$ cat src/rtl/uart_pkg.sv
// Shared types and constants for the UART receiver: FSM state encoding,
// legal prescale values, parity selection and the prescale legaliser.
package uart_pkg;

    typedef logic [2:0] uart_state_t;

    localparam uart_state_t ST_IDLE   = 3'd0;
    localparam uart_state_t ST_START  = 3'd1;
    localparam uart_state_t ST_DATA   = 3'd2;
    localparam uart_state_t ST_PARITY = 3'd3;
    localparam uart_state_t ST_STOP   = 3'd4;

    localparam logic [5:0] PRESCALE_8  = 6'd8;
    localparam logic [5:0] PRESCALE_16 = 6'd16;
    localparam logic [5:0] PRESCALE_32 = 6'd32;

    localparam logic PARITY_EVEN = 1'b0;
    localparam logic PARITY_ODD  = 1'b1;

    // Anything other than 16 or 32 runs at 8 cycles per bit.
    function automatic logic [5:0] legal_prescale(input logic [5:0] p);
        case (p)
            PRESCALE_16, PRESCALE_32: return p;
            default:                  return PRESCALE_8;
        endcase
    endfunction

endpackage

$ cat src/rtl/uart_receiver_if.sv
// Signal bundle between a serial line driver/consumer and uart_receiver.
// Handshake: data_valid is a one-cycle push with no ready/backpressure; the
// consumer must take parallel_data in the cycle data_valid is high.
interface uart_receiver_if #(parameter int DATA_WIDTH = 8);

    logic                  RX_in;
    logic [5:0]            prescale;
    logic                  parity_enable;
    logic                  parity_type;
    logic [DATA_WIDTH-1:0] parallel_data;
    logic                  data_valid;
    logic                  parity_error;
    logic                  frame_error;

    modport master (
        output RX_in, prescale, parity_enable, parity_type,
        input  parallel_data, data_valid, parity_error, frame_error
    );

    modport slave (
        input  RX_in, prescale, parity_enable, parity_type,
        output parallel_data, data_valid, parity_error, frame_error
    );

endinterface

$ cat src/rtl/uart_rx_sampler.sv
// Bit-cycle counter and sample-point logic. Define UART_RX_MAJORITY_SAMPLE_EN
// to vote over three samples around mid-bit instead of one.
module uart_rx_sampler
    import uart_pkg::*;
(
    input  logic       clk,
    input  logic       reset,
    input  logic       rx,
    input  logic       active,
    input  logic [5:0] prescale,
    output logic       bit_end,
    output logic       bit_val
);

    logic [5:0] cycle_cnt;
    logic [5:0] half;

    assign half    = {1'b0, prescale[5:1]};
    assign bit_end = active && (cycle_cnt == prescale - 6'd1);

    always_ff @(posedge clk or negedge reset) begin
        if (!reset) begin
            cycle_cnt <= 6'd0;
        end else if (!active || bit_end) begin
            cycle_cnt <= 6'd0;
        end else begin
            cycle_cnt <= cycle_cnt + 6'd1;
        end
    end

`ifdef UART_RX_MAJORITY_SAMPLE_EN
    logic [2:0] samp;

    always_ff @(posedge clk or negedge reset) begin
        if (!reset) begin
            samp <= 3'b000;
        end else if (active) begin
            if (cycle_cnt == half - 6'd1) samp[0] <= rx;
            if (cycle_cnt == half)        samp[1] <= rx;
            if (cycle_cnt == half + 6'd1) samp[2] <= rx;
        end
    end

    // All three samples are settled well before the last count of the bit.
    assign bit_val = (samp[0] & samp[1]) | (samp[0] & samp[2]) | (samp[1] & samp[2]);
`else
    logic samp;

    always_ff @(posedge clk or negedge reset) begin
        if (!reset) begin
            samp <= 1'b0;
        end else if (active && (cycle_cnt == half)) begin
            samp <= rx;
        end
    end

    assign bit_val = samp;
`endif

endmodule

$ cat src/rtl/uart_receiver.sv
// UART receiver: frame FSM, shift register and parity/stop checks.
// Optional UART_RX_MAJORITY_SAMPLE_EN selects 3-sample voting in the sampler.
module uart_receiver
    import uart_pkg::*;
#(
    parameter int DATA_WIDTH = 8
) (
    input  logic                clk,
    input  logic                reset,
    uart_receiver_if.slave      rx_if,
    output uart_state_t         state_dbg
);

    localparam int BCW = $clog2(DATA_WIDTH + 1);
    localparam logic [BCW-1:0] LAST_BIT = BCW'(DATA_WIDTH - 1);

    uart_state_t           state;
    logic [BCW-1:0]        bit_cnt;
    logic [DATA_WIDTH-1:0] shift_q;
    logic [5:0]            presc_q;
    logic                  par_en_q;
    logic                  par_type_q;
    logic                  perr_q;
    logic                  bit_end;
    logic                  bit_val;
    logic                  exp_par;

    assign state_dbg = state;
    assign exp_par   = (par_type_q == PARITY_ODD) ? ~^shift_q : ^shift_q;

    uart_rx_sampler u_sampler (
        .clk      (clk),
        .reset    (reset),
        .rx       (rx_if.RX_in),
        .active   (state != ST_IDLE),
        .prescale (presc_q),
        .bit_end  (bit_end),
        .bit_val  (bit_val)
    );

    always_ff @(posedge clk or negedge reset) begin
        if (!reset) begin
            state               <= ST_IDLE;
            bit_cnt             <= '0;
            shift_q             <= '0;
            presc_q             <= PRESCALE_8;
            par_en_q            <= 1'b0;
            par_type_q          <= PARITY_EVEN;
            perr_q              <= 1'b0;
            rx_if.parallel_data <= '0;
            rx_if.data_valid    <= 1'b0;
            rx_if.parity_error  <= 1'b0;
            rx_if.frame_error   <= 1'b0;
        end else begin
            rx_if.data_valid   <= 1'b0;
            rx_if.parity_error <= 1'b0;
            rx_if.frame_error  <= 1'b0;
            case (state)
                ST_IDLE: begin
                    if (!rx_if.RX_in) begin
                        state      <= ST_START;
                        presc_q    <= legal_prescale(rx_if.prescale);
                        par_en_q   <= rx_if.parity_enable;
                        par_type_q <= rx_if.parity_type;
                        bit_cnt    <= '0;
                        perr_q     <= 1'b0;
                    end
                end
                ST_START: begin
                    // A high mid-start sample is a line glitch, not a frame.
                    if (bit_end) state <= bit_val ? ST_IDLE : ST_DATA;
                end
                ST_DATA: begin
                    if (bit_end) begin
                        shift_q <= {bit_val, shift_q[DATA_WIDTH-1:1]};
                        if (bit_cnt == LAST_BIT) begin
                            bit_cnt <= '0;
                            state   <= par_en_q ? ST_PARITY : ST_STOP;
                        end else begin
                            bit_cnt <= bit_cnt + 1'b1;
                        end
                    end
                end
                ST_PARITY: begin
                    if (bit_end) begin
                        perr_q <= (bit_val != exp_par);
                        state  <= ST_STOP;
                    end
                end
                ST_STOP: begin
                    if (bit_end) begin
                        rx_if.parity_error <= perr_q;
                        rx_if.frame_error  <= !bit_val;
                        if (!perr_q && bit_val) begin
                            rx_if.data_valid    <= 1'b1;
                            rx_if.parallel_data <= shift_q;
                        end
                        state <= ST_IDLE;
                    end
                end
                default: state <= ST_IDLE;
            endcase
        end
    end

endmodule

$ cat src/flat_wrapper.sv
// flat-port wrapper written by rule: the top's interface ports become plain ports
module uart_receiver_flat import uart_pkg::*;
#(
    parameter int DATA_WIDTH = 8
)
  (clk, reset, state_dbg, rx_if_RX_in, rx_if_prescale, rx_if_parity_enable, rx_if_parity_type, rx_if_parallel_data, rx_if_data_valid, rx_if_parity_error, rx_if_frame_error);
  uart_receiver_if #(.DATA_WIDTH(DATA_WIDTH)) rx_if_i ();
  input  logic clk;
  input  logic reset;
  output uart_state_t state_dbg;
  input wire logic [$bits(rx_if_i.RX_in)-1:0] rx_if_RX_in;
  input wire logic [$bits(rx_if_i.prescale)-1:0] rx_if_prescale;
  input wire logic [$bits(rx_if_i.parity_enable)-1:0] rx_if_parity_enable;
  input wire logic [$bits(rx_if_i.parity_type)-1:0] rx_if_parity_type;
  output wire logic [$bits(rx_if_i.parallel_data)-1:0] rx_if_parallel_data;
  output wire logic [$bits(rx_if_i.data_valid)-1:0] rx_if_data_valid;
  output wire logic [$bits(rx_if_i.parity_error)-1:0] rx_if_parity_error;
  output wire logic [$bits(rx_if_i.frame_error)-1:0] rx_if_frame_error;
  assign rx_if_i.RX_in = rx_if_RX_in;
  assign rx_if_i.prescale = rx_if_prescale;
  assign rx_if_i.parity_enable = rx_if_parity_enable;
  assign rx_if_i.parity_type = rx_if_parity_type;
  assign rx_if_parallel_data = rx_if_i.parallel_data;
  assign rx_if_data_valid = rx_if_i.data_valid;
  assign rx_if_parity_error = rx_if_i.parity_error;
  assign rx_if_frame_error = rx_if_i.frame_error;
  uart_receiver #(.DATA_WIDTH(DATA_WIDTH)) u_core (.clk(clk), .reset(reset), .rx_if(rx_if_i), .state_dbg(state_dbg));
endmodule
$ cat config.mk
export PLATFORM = ihp-sg13g2
export DESIGN_NAME = uart_receiver_flat
export DESIGN_NICKNAME = d
export VERILOG_FILES = /design/src/rtl/uart_pkg.sv /design/src/rtl/uart_receiver_if.sv /design/src/rtl/uart_rx_sampler.sv /design/src/rtl/uart_receiver.sv /design/src/flat_wrapper.sv
export SDC_FILE = /design/constraint.sdc
export NUM_CORES = 1
export LEC_CHECK = 0
export ABC_AREA = 1
export BUFFER_PORTS_ARGS = -buffer_cell sg13g2_buf_4
export CORE_MARGIN = 24
export CORE_UTILIZATION = 57
export DETAILED_ROUTE_END_ITERATION = 10
export PLACE_DENSITY = 0.93
export SYNTH_ARGS = -nofsm -noshare
export SYNTH_HDL_FRONTEND = slang
export SYNTH_SLANG_ARGS = --single-unit
$ cat constraint.sdc
create_clock -name clk -period 1.3 [get_ports clk]
set_input_delay 0.13 -clock clk [delete_from_list [all_inputs] [get_ports clk]]
set_output_delay 0.13 -clock clk [all_outputs]
set_load 0.005 [all_outputs]
==> results.md, run 1 <==
- Nets@finish: 283
- DR WL Metal4: 280 um
- Run status: finished, final reports clean
- Fill cells: 269
- Crit share post-route: 0.9434
- CTS tree: done
- Cell Int Power: 2.371 mW
- Worst slew pin tran: 0.2513 ns
- Tmin final: 1.226 ns
- Number of global-route vias before repair: 1587
- Crit path DAT: 1.33 ns
- Multi-input logic area: 0.001359 mm^2
- Pins Over Slew Limit: 0
- DRT Pass-1 Iters: 4
- Total power: 3.086 mW
- P_leak: 136.7 nW
- #FFs+latches synth: 39
- Post-synth top cells: 49 x nand2_1, 39 x dfrbpq_1, 30 x inv_1
- Mapped Nets: 230
- Reg clk slew, reported paths: 0.04 ns
- Post-synth top area cell: dfrbpq_1
- CP max stage cell: dfrbpq_1
- Sequential share of power: 0.632
- Top delay family on crit path: simple AND/OR/NAND/NOR gates
- CTS Buf Count: 9
- Share of cells above drive strength 1: 0.1882
- Setup crit start kind: register
- Max-fanout violation count: 0
- Clock net sink count: 39
- First-pass GRT wire length: 9.792 mm
- Metal2 Wirelength: 3.036 mm
- GPL Wtd Cong: 0.5282
- Antenna Cells: 0
- CP Class: register to register
- Synth Instances: 219
- Vias: 1614
- DR vias/cell: 5.956
- Synth warn: 1
- Initial antenna violation count: 0
- Reg-to-Reg End: u_core.rx_if.parallel_data[1]
- Layout Area Growth over Synthesis: 17.79%
- H-tree levels: 3
- Worst-Skew Late Latency: 0.23 ns
- Width of the die: 126.2 um
- HP Start: rx_if_RX_in
- Top-count cell post-synth: nand2_1
- 1st-iter DRT viols: 170
- Seq/Total Area, Yosys: 0.5479
- Max Cap Violations: 0
- Root buf cell: buf_4
- Min-Delay Endpoint: u_core.u_sampler.bit_val
- Fmax: 815.3 MHz
- Die Ht: 126.2 um
- Delay of the slowest cell on the worst path: 0.21 ns
- Worst R2R Path Depth: 10
- FF/Latch Area: 0.001914 mm^2
- Worst-path cell chain: xnor2_1 -> nand2_1 -> nand3_1 -> nand3_1 -> buf_2 -> inv_1 -> nand2_2 -> buf_2 -> nand2_1 -> o21ai_1
- CP bufs+invs: 3
- Final WL: 6.000 mm
- Remaining DRCs: 0
- I/O pin cnt: 25
- Area of the core: 0.005879 mm^2
- Endpoints failing setup: 0
- Peak VDD IR: 13930 uV
- Initial Util: 0.5932
- Comb pwr share: 0.204
- Sw frac: 0.2316
- Worst Skew: 0.006923 ns
- CP required: 1.40 ns
- Post-DRT Antenna Nets: 0
- Post-DR wirelength/cell: 22.14 um
- Critical path endpoint category: register
- FF-to-FF Start: u_core.presc_q[5]
- Die area: 0.01593 mm^2
- Top cell type's share of synthesized area: 0.5479
- Hold_ws: 0.08848 ns
- R2r setup slk: 0.07 ns
- Tap Count: 0
- Max Buffers Root-to-Sink: 2
- Pin count of the biggest net entering global routing: 9
- Hold depth: 3
- Dominant synthesized flop cell: dfrbpq_1
- Clk pwr share: 0.164
- Port Buf Inserts: 24
- Synth Area per Inst: 15.92 um^2
- HP Class: primary input to register
- Post-synth cell types: 24
- WL Metal3: 2.683 mm
- Cell row count: 20
- GRT Util Overall: 0.05541
- Remaining global-route overflow: 0
- Total power divided by cell area: 751.3 mW/mm^2
- Hold Vio Cnt, Final: 0
- Ranking of synthesized cells by area: dfrbpq_1 55%, nand2_1 10%, o21ai_1 6.2%
- Net Sw Power: 0.7147 mW
- CP max FO: 8
- Slew margin rel.: 0.8998
- Syn Std Cell Area: 0.003487 mm^2
- DPL Wire Length: 4.640 mm
- Final TNS setup: 0 ns
- Final core occ: 0.6988
-- metal layers --
metal,track usage,vias up,share of wire
Metal3,0.09058,69,0.45
Metal5,0,-,0
Metal2,0.1363,704,0.51
Metal4,0,0,0.047
Metal1,-,841,-
-- worst register-to-register path, delay by kind of cell, from the launching register on --
kind                      cells  stage delay (ns)
and+or+nand+nor               5             0.41
buffers and inverters         3             0.31
DFF                           1             0.21
xor gates and xnor gates      1             0.13
AOI/OAI and AO/OA             1             0.06
-- metrics by stage --
stage / std cells / instance area [um^2] / setup slack [ns]
after global placement: 257 / 3926 / 0.1428
after floorplan: 219 / 3487 / 0.2386
after detailed placement: 257 / 3926 / 0.08029
final: 271 / 4108 / 0.07353
after global routing: 271 / 4108 / -0.02236
after CTS: 267 / 4062 / 0.05627
-- power by group through the flow --
stage | Clock (mW) | Combinational, mW | Sequential (mW)
detailed placement | 0 | 0.614 | 1.97
global route | 0.564 | 0.710 | 1.97
floorplan | 0 | 0.426 | 1.95
finish | 0.506 | 0.630 | 1.95
global placement | 0 | 0.591 | 1.96
CTS | 0.521 | 0.618 | 1.95
-- flip-flops by register name, indices dropped and copies added, names as in the netlist --
signal / cells
u_core.par_en_q: 1
u_core.par_type_q: 1
u_core.rx_if.parallel_data: 8
u_core.u_sampler.bit_val: 1
u_core.u_sampler.cycle_cnt: 6
u_core.shift_q: 8
u_core.rx_if.frame_error: 1
u_core.state_dbg: 3
u_core.presc_q: 3
u_core.bit_cnt: 4
u_core.perr_q: 1
u_core.rx_if.parity_error: 1
u_core.rx_if.data_valid: 1
-- kinds of logic (layout without fill, tap and decap cells) --
logic type	after synthesis	in the layout	synth area share
compound gates	28	28	0.07388
buf+inv	34	86	0.06400
simple gates	103	103	0.2497
mux	2	2	0.01041
flops	39	39	0.5479
xor+xnor	13	13	0.05411
-- layout make-up --
class                   instances  area share
clock inverters                 1    0.001325
flip-flops and latches         39      0.4660
multi-input cells             146      0.3308
clock buffers                   9     0.03180
inverters                      31     0.04152
repair buffers                 45      0.1285
-- worst max-delay path by stage --
stage	start	slack, ns	cells past startpoint	endpoint
6_report	u_core.presc_q[5]	0.07	10	u_core.rx_if.parallel_data[1]
5_1_grt	u_core.u_sampler.cycle_cnt[4]	-0.02	12	u_core.rx_if.parallel_data[1]
4_1_cts	u_core.u_sampler.cycle_cnt[5]	0.06	9	u_core.state_dbg[1]
3_5_place_dp	u_core.u_sampler.cycle_cnt[5]	0.08	9	u_core.state_dbg[0]
3_3_place_gp	u_core.presc_q[3]	0.14	8	u_core.state_dbg[0]
2_1_floorplan	u_core.u_sampler.cycle_cnt[0]	0.24	10	u_core.shift_q[7]
-- cells in the final DEF, fill, tap and decap left out --
cell type,instances
nor2b_1,3
nor4_1,1
nand4_1,2
inv_2,1
nand2_1,49
nand3b_1,1
buf_2,2
a21oi_2,1
xor2_1,4
nor2_2,3
a21o_1,1
mux2_1,2
dfrbpq_2,2
o21ai_1,24
nor3_1,11
buf_8,1
nand3_1,11
dfrbpq_1,37
xnor2_1,9
nor3_2,3
or4_1,1
a21oi_1,2
nor2_1,13
buf_1,17
buf_4,34
nand2_2,4
inv_1,31
nand2b_1,1
-- what timing repair did --
| item | 4_1_cts | 5_1_grt |
|---|---|---|
| resized for setup | 0 | 5 |
| setup endpoints to repair | 0 | 20 |
| endpoints found under the hold margin | 0 | 0 |
| hold buffers | 0 | 0 |
| setup buffers | 0 | 4 |
(Power assumes the default switching activity.)
==> inputs of run 2 (changes only) <==
--- a/config.mk
+++ b/config.mk
@@ -7,7 +7,7 @@
 export LEC_CHECK = 0
 export ABC_AREA = 1
 export BUFFER_PORTS_ARGS = -buffer_cell sg13g2_buf_4
-export CORE_MARGIN = 24
+export CORE_MARGIN = 20
 export CORE_UTILIZATION = 57
 export DETAILED_ROUTE_END_ITERATION = 10
 export PLACE_DENSITY = 0.93
==> run 2 against run 1 <==
Net effect: die area decreased by 12%; via count decreased by 1.9%; sequential power about the same; critical path type unchanged; sequential cell count unchanged; largest cell class unchanged; final area increased by 1.1%; core utilization increased by 4.5 points; global-route usage increased by 0.29 points; highest routed layer unchanged; setup slack got worse by 0.040 ns.
==> results.md, run 2 (same netlist as run 1, synthesis figures left out) <==
- Antenna Cells: 0
- CP Class: register to register
- Remaining DRCs: 0
- Most frequent cells in the layout: 44 x nand2_1, 34 x buf_4, 34 x dfrbpq_1, 31 x inv_1, 24 x o21ai_1
- R2r setup slk: 0.03 ns
- Endpoints failing setup: 0
- Final WL: 5.708 mm
- Max Cap Violations: 0
- CTS Buf Count: 9
- Die Ht: 118.2 um
- Top Registers: u_core.rx_if.parallel_data x8, u_core.shift_q x8, u_core.u_sampler.cycle_cnt x6
- Metal3 usage in global routing: 0.09361
- DPL Wire Length: 4.327 mm
- Worst R2R Path Depth: 9
- Clock net sink count: 39
- Final core occ: 0.7440
- Remaining global-route overflow: 0
- DR vias/cell: 5.781
- Port Buf Inserts: 24
- CTS tree: done
- Setup crit start kind: register
- Worst-Skew Late Latency: 0.22 ns
- Slew margin rel.: 0.8739
- CP max FO: 6
- WL Metal3: 2.545 mm
- Root buf cell: buf_4
- Hold_ws: 0.09567 ns
- GPL Wtd Cong: 0.5223
- Final TNS setup: 0 ns
- Peak VDD IR: 8812 uV
- Vias: 1584
- Initial Util: 0.6244
- Worst Skew: 0.005912 ns
- Critical path endpoint category: register
- Tmin final: 1.267 ns
- Metal2 Wirelength: 2.983 mm
- Post-DR wirelength/cell: 20.83 um
- GRT Util Overall: 0.05828
- CP required: 1.39 ns
- P_leak: 116.6 nW
- Reg clk slew, reported paths: 0.04 ns
- Crit path DAT: 1.35 ns
- Max-fanout violation count: 0
- Post-DRT Antenna Nets: 0
- Fmax: 789.3 MHz
- Placed cells: 255
- Worst slew pin tran: 0.3163 ns
- Leading cell type in the layout, fill and taps excluded: nand2_1
- Crit share post-route: 0.9746
- Tap Count: 0
- Nets@finish: 286
- Max Buffers Root-to-Sink: 2
- GR Metal2 Demand/Resource: 0.1460
- HP Class: primary input to register
- Metal4 Use GR: 0
- H-tree levels: 3
- Die area: 0.01397 mm^2
- Hold Vio Cnt, Final: 0
- Total power divided by cell area: 752.3 mW/mm^2
- Cell row count: 19
- Non-filler cells, final: 274
- Initial antenna violation count: 0
- Gr busiest metal: Metal2
- DRT Pass-1 Iters: 4
- Pins Over Slew Limit: 0
- DR WL Metal4: 178 um
- Run status: finished, final reports clean
- First-pass GRT wire length: 9.043 mm
- RSZ-0062 raised after global routing: yes
- Area of the core: 0.005585 mm^2
- Layout Area Growth over Synthesis: 19.15%
- I/O pin cnt: 25
- Pin count of the biggest net entering global routing: 9
- Hold depth: 2
- 1st-iter DRT viols: 111
- Share of cells above drive strength 1: 0.2117
- Number of global-route vias before repair: 1544
- Width of the die: 118.2 um
[run 2: changes by cell type in the layout (fill, tap and decap cells not counted), sizes merged]
cell / change
buf: +3
[run 2: power breakdown]
part / total, mW / switching, mW / internal, mW
logic: 0.667 / 0.386 / 0.281
clock network: 0.518 / 0.262 / 0.256
registers: 1.94 / 0.0890 / 1.85
[run 2: per-stage QoR]
step / area (um^2) / total power [mW] / setup WS [ns]
5_1_grt: 4155 / 3.255 / -0.04755
3_5_place_dp: 3899 / 2.573 / 0.007422
6_report: 4155 / 3.126 / 0.03304
3_3_place_gp: 3899 / 2.543 / 0.1030
2_1_floorplan: 3487 / 2.371 / 0.2386
4_1_cts: 4042 / 3.086 / 0.04073
[run 2: layer usage]
layer   vias to the layer above  share of wire
Metal1                      842              -
Metal4                        0          0.031
Metal3                       43           0.45
Metal5                        -              0
Metal2                      699           0.52
[run 2: timing repair]
item	in CTS	in global routing
gates resized for setup	0	15
setup buffers	1	8
endpoints found under the hold margin	0	0
hold buffers	0	0
pin swaps	1	4
setup endpoints to repair	3	21
[run 2: cell type report]
class / instances / area (um^2)
Clock inverter: 1 / 5.443
Multi-Input combinational cell: 146 / 1377
Timing Repair Buffer: 48 / 547.9
Fill cell: 243 / 1430
Sequential cell: 39 / 1920
Inverter: 31 / 174.2
Clock buffer: 9 / 130.6
[run 2: worst max-delay path, cell delays in order (launching register included)]
cell and delay [ns]:
dfrbpq_2 0.20, nand2_2 0.06, inv_4 0.04, nand2_2 0.06, nor3_2 0.11, nand3_1 0.20
nor2_2 0.17, buf_1 0.17, nand2_1 0.08, o21ai_1 0.05
[run 2: worst paths after layout]
path,startpoint,endpoint
max reg2reg,u_core.u_sampler.cycle_cnt[0],u_core.shift_q[0]
max,u_core.u_sampler.cycle_cnt[0],u_core.shift_q[0]
min reg2reg,u_core.u_sampler.cycle_cnt[0],u_core.u_sampler.cycle_cnt[0]
max in group asynchronous,reset,u_core.rx_if.data_valid
min in group asynchronous,reset,u_core.bit_cnt[0]
min,rx_if_parity_enable,u_core.par_en_q
==> inputs of run 3 (changes only) <==
--- a/config.mk
+++ b/config.mk
@@ -5,12 +5,12 @@
 export SDC_FILE = /design/constraint.sdc
 export NUM_CORES = 1
 export LEC_CHECK = 0
-export ABC_AREA = 1
+export ABC_AREA = 0
 export BUFFER_PORTS_ARGS = -buffer_cell sg13g2_buf_4
 export CORE_MARGIN = 20
-export CORE_UTILIZATION = 57
+export CORE_UTILIZATION = 56
 export DETAILED_ROUTE_END_ITERATION = 10
-export PLACE_DENSITY = 0.93
+export PLACE_DENSITY = 0.92
 export SYNTH_ARGS = -nofsm -noshare
 export SYNTH_HDL_FRONTEND = slang
 export SYNTH_SLANG_ARGS = --single-unit
==> run 3 against run 2 <==
Net effect: the flow now finishes with violations (negative setup slack); sequential cell count unchanged; fmax down 7.8%; combinational power decreased by 3.6%; final cell count down 17%; routed wire length is 0.70% higher; setup slack worse by 0.11 ns; die area fell by 0.50%; sequential power up 6%.
==> results.md, run 3 <==
- Die Ht: 117.9 um
- Peak VDD IR: 9345 uV
- Share of cells above drive strength 1: 0.2335
- Violated checks: negative setup slack
- GPL Wtd Cong: 0.4819
- Hold Vio Cnt, Final: 0
- Worst-Skew Late Latency: 0.22 ns
- Main combinational cell family by area after synthesis: simple AND/OR/NAND/NOR gates
- Mapped Nets: 176
- Post-synth cell types: 31
- Setup crit start kind: register
- Post-synth top area cell: dfrbpq_1
- Max-fanout violation count: 0
- Max Buffers Root-to-Sink: 2
- Area of the core: 0.005585 mm^2
- Initial Util: 0.6088
- Max Cap Violations: 0
- CP max FO: 8
- Reg clk slew, reported paths: 0.05 ns
- Run status: complete, but fails checks
- DPL Wire Length: 4.306 mm
- Crit share post-route: 1.057
- FF/Latch Area: 0.001914 mm^2
- Syn Std Cell Area: 0.003400 mm^2
- Tmin final: 1.374 ns
- DR vias/cell: 6.229
- Hold Buf Count CTS: 0
- Top-count cell post-synth: dfrbpq_1
- Setup ws final: -0.07394 ns
- Remaining DRCs: 0
- Vias: 1414
- Die area: 0.01391 mm^2
- Fill cells: 234
- Top Registers: u_core.rx_if.parallel_data x8, u_core.shift_q x8, u_core.u_sampler.cycle_cnt x6
- H-tree levels: 3
- Pins Over Slew Limit: 0
- Post-DRT Antenna Nets: 0
- Most frequent cells in the layout: 37 x dfrbpq_1, 33 x buf_4, 25 x buf_1, 20 x mux2_1
- Placed cells: 207
- Reg-to-Reg End: u_core.shift_q[3]
- Remaining global-route overflow: 0
- First-pass GRT wire length: 9.180 mm
- Clock net sink count: 39
- Width of the die: 117.9 um
- Pin count of the biggest net entering global routing: 9
- Final WL: 5.748 mm
- Port Buf Inserts: 24
- Multi-input logic area: 0.001348 mm^2
- Non-filler cells, final: 227
- Layout Area Growth over Synthesis: 20.49%
- Ranking of synthesized cells by area: dfrbpq_1 56%, mux2_1 11%, xnor2_1 4.7%
- R2r setup slk: -0.07 ns
- Simple-gate portion of the synthesized area: 0.1489
- CP required: 1.41 ns
- CP Class: register to register
- Synth Instances: 165
- Initial antenna violation count: 0
- Seq/Total Area, Yosys: 0.5619
- Hold depth: 2
- RSZ-0062 raised after global routing: yes
- DRT Pass-1 Iters: 4
- Compound-cell area share of the yosys netlist: 0.06614
- I/O pin cnt: 25
- Min-Delay Endpoint: u_core.par_type_q
- Final TNS setup: -1.141 ns
- Synth warn: 1
- Mux contribution to synthesized area: 0.1067
- Number of global-route vias before repair: 1415
- Slew margin rel.: 0.9158
- FF-to-FF Start: u_core.u_sampler.cycle_cnt[5]
- Fmax: 727.8 MHz
- Synth Area per Inst: 20.61 um^2
- P_leak: 122.6 nW
- Total power divided by cell area: 802.2 mW/mm^2
- Crit path DAT: 1.48 ns
- Worst Skew: 0.007154 ns
- Cell row count: 19
- Nets@finish: 233
- Post-DR wirelength/cell: 25.32 um
- HP Start: rx_if_parity_type
- CTS tree: done
- Top cell type's share of synthesized area: 0.5619
- Tap Count: 0
- CTS Buf Count: 9
- GRT Util Overall: 0.06008
- Worst R2R Path Depth: 8
- #FFs+latches synth: 39
- Worst slew pin tran: 0.2110 ns
- Critical path endpoint category: register
- Endpoints failing setup: 24
- Leading cell type in the layout, fill and taps excluded: dfrbpq_1
- Antenna Cells: 0
- 1st-iter DRT viols: 63
- Dominant synthesized flop cell: dfrbpq_1
- HP Class: primary input to register
- Post-synth top cells: 39 x dfrbpq_1, 20 x mux2_1, 12 x nor2_1
- Xor/xnor cell area share of the yosys netlist: 0.07257
- Root buf cell: buf_4
[run 3: worst max path at each step]
| stage | startpoint | endpoint | slack [ns] | cells after the start |
|---|---|---|---|---|
| floorplan | u_core.u_sampler.cycle_cnt[5] | u_core.rx_if.parallel_data[3] | -0.04 | 7 |
| global placement | u_core.presc_q[5] | u_core.shift_q[2] | -0.003 | 7 |
| detailed placement | u_core.u_sampler.cycle_cnt[5] | u_core.shift_q[3] | -0.09 | 7 |
| CTS | u_core.u_sampler.cycle_cnt[5] | u_core.shift_q[3] | -0.06 | 8 |
| global route | u_core.u_sampler.cycle_cnt[5] | u_core.rx_if.parallel_data[0] | -0.17 | 7 |
| finish | u_core.u_sampler.cycle_cnt[5] | u_core.shift_q[3] | -0.07 | 8 |
[run 3: stage by stage]
step | utilization | cell area, um^2 | power [mW] | hold WS [ns] | setup slack, ns
2_1_floorplan | - | 3404 | 2.471 | 0.2270 | -0.04173
3_3_place_gp | 0.6904 | 3856 | 2.629 | 0.2880 | -0.002683
3_5_place_dp | 0.6904 | 3856 | 2.671 | 0.2924 | -0.09196
4_1_cts | 0.7313 | 4084 | 3.279 | 0.08940 | -0.06032
5_1_grt | 0.7336 | 4097 | 3.430 | 0.07107 | -0.1704
6_report | 0.7336 | 4097 | 3.287 | 0.09824 | -0.07394
[run 3: what timing repair did]
action / 4_1_cts / 5_1_grt
pin swaps: 5 / 5
resized for setup: 5 / 5
setup endpoints to repair: 25 / 29
setup buffers: 4 / 0
gates cloned: 0 / 0
[run 3: worst max-delay path, cell delays in order, from the launching register on]
cell	delay (ns)
dfrbpq_2	0.19
xor2_1	0.14
mux2_1	0.19
o21ai_1	0.15
buf_2	0.13
nand3b_1	0.11
buf_2	0.12
buf_8	0.09
mux2_1	0.14
[run 3: cells by family after synthesis]
family | after synthesis
multiplexers | 20
AND/OR/NAND/NOR | 51
buffers and inverters | 16
flip-flops | 39
AO/OA/AOI/OAI | 22
XOR/XNOR | 17
[run 3: final cells by class]
| type | instances | share of cell area |
|---|---|---|
| clock buffers | 15 | 0.04252 |
| clock inverters | 1 | 0.001329 |
| inverters | 9 | 0.01196 |
| multi-input cells | 110 | 0.3291 |
| flip-flops and latches | 39 | 0.4672 |
| repair buffers | 53 | 0.1479 |
[run 3: metal layers]
metal   wire (um)  track usage  vias up  share of wire
Metal5          0            0        -              0
Metal4        162            0        0          0.028
Metal3       2347      0.08678       46           0.41
Metal2       3238       0.1635      636           0.56
Metal1          -            -      732              -
[run 3: where the power goes]
group / internal (mW) / total (mW) / switching, mW
logic: 0.325 / 0.643 / 0.318
clock network: 0.308 / 0.587 / 0.279
registers: 1.91 / 2.06 / 0.148
total: 2.54 / 3.29 / 0.745
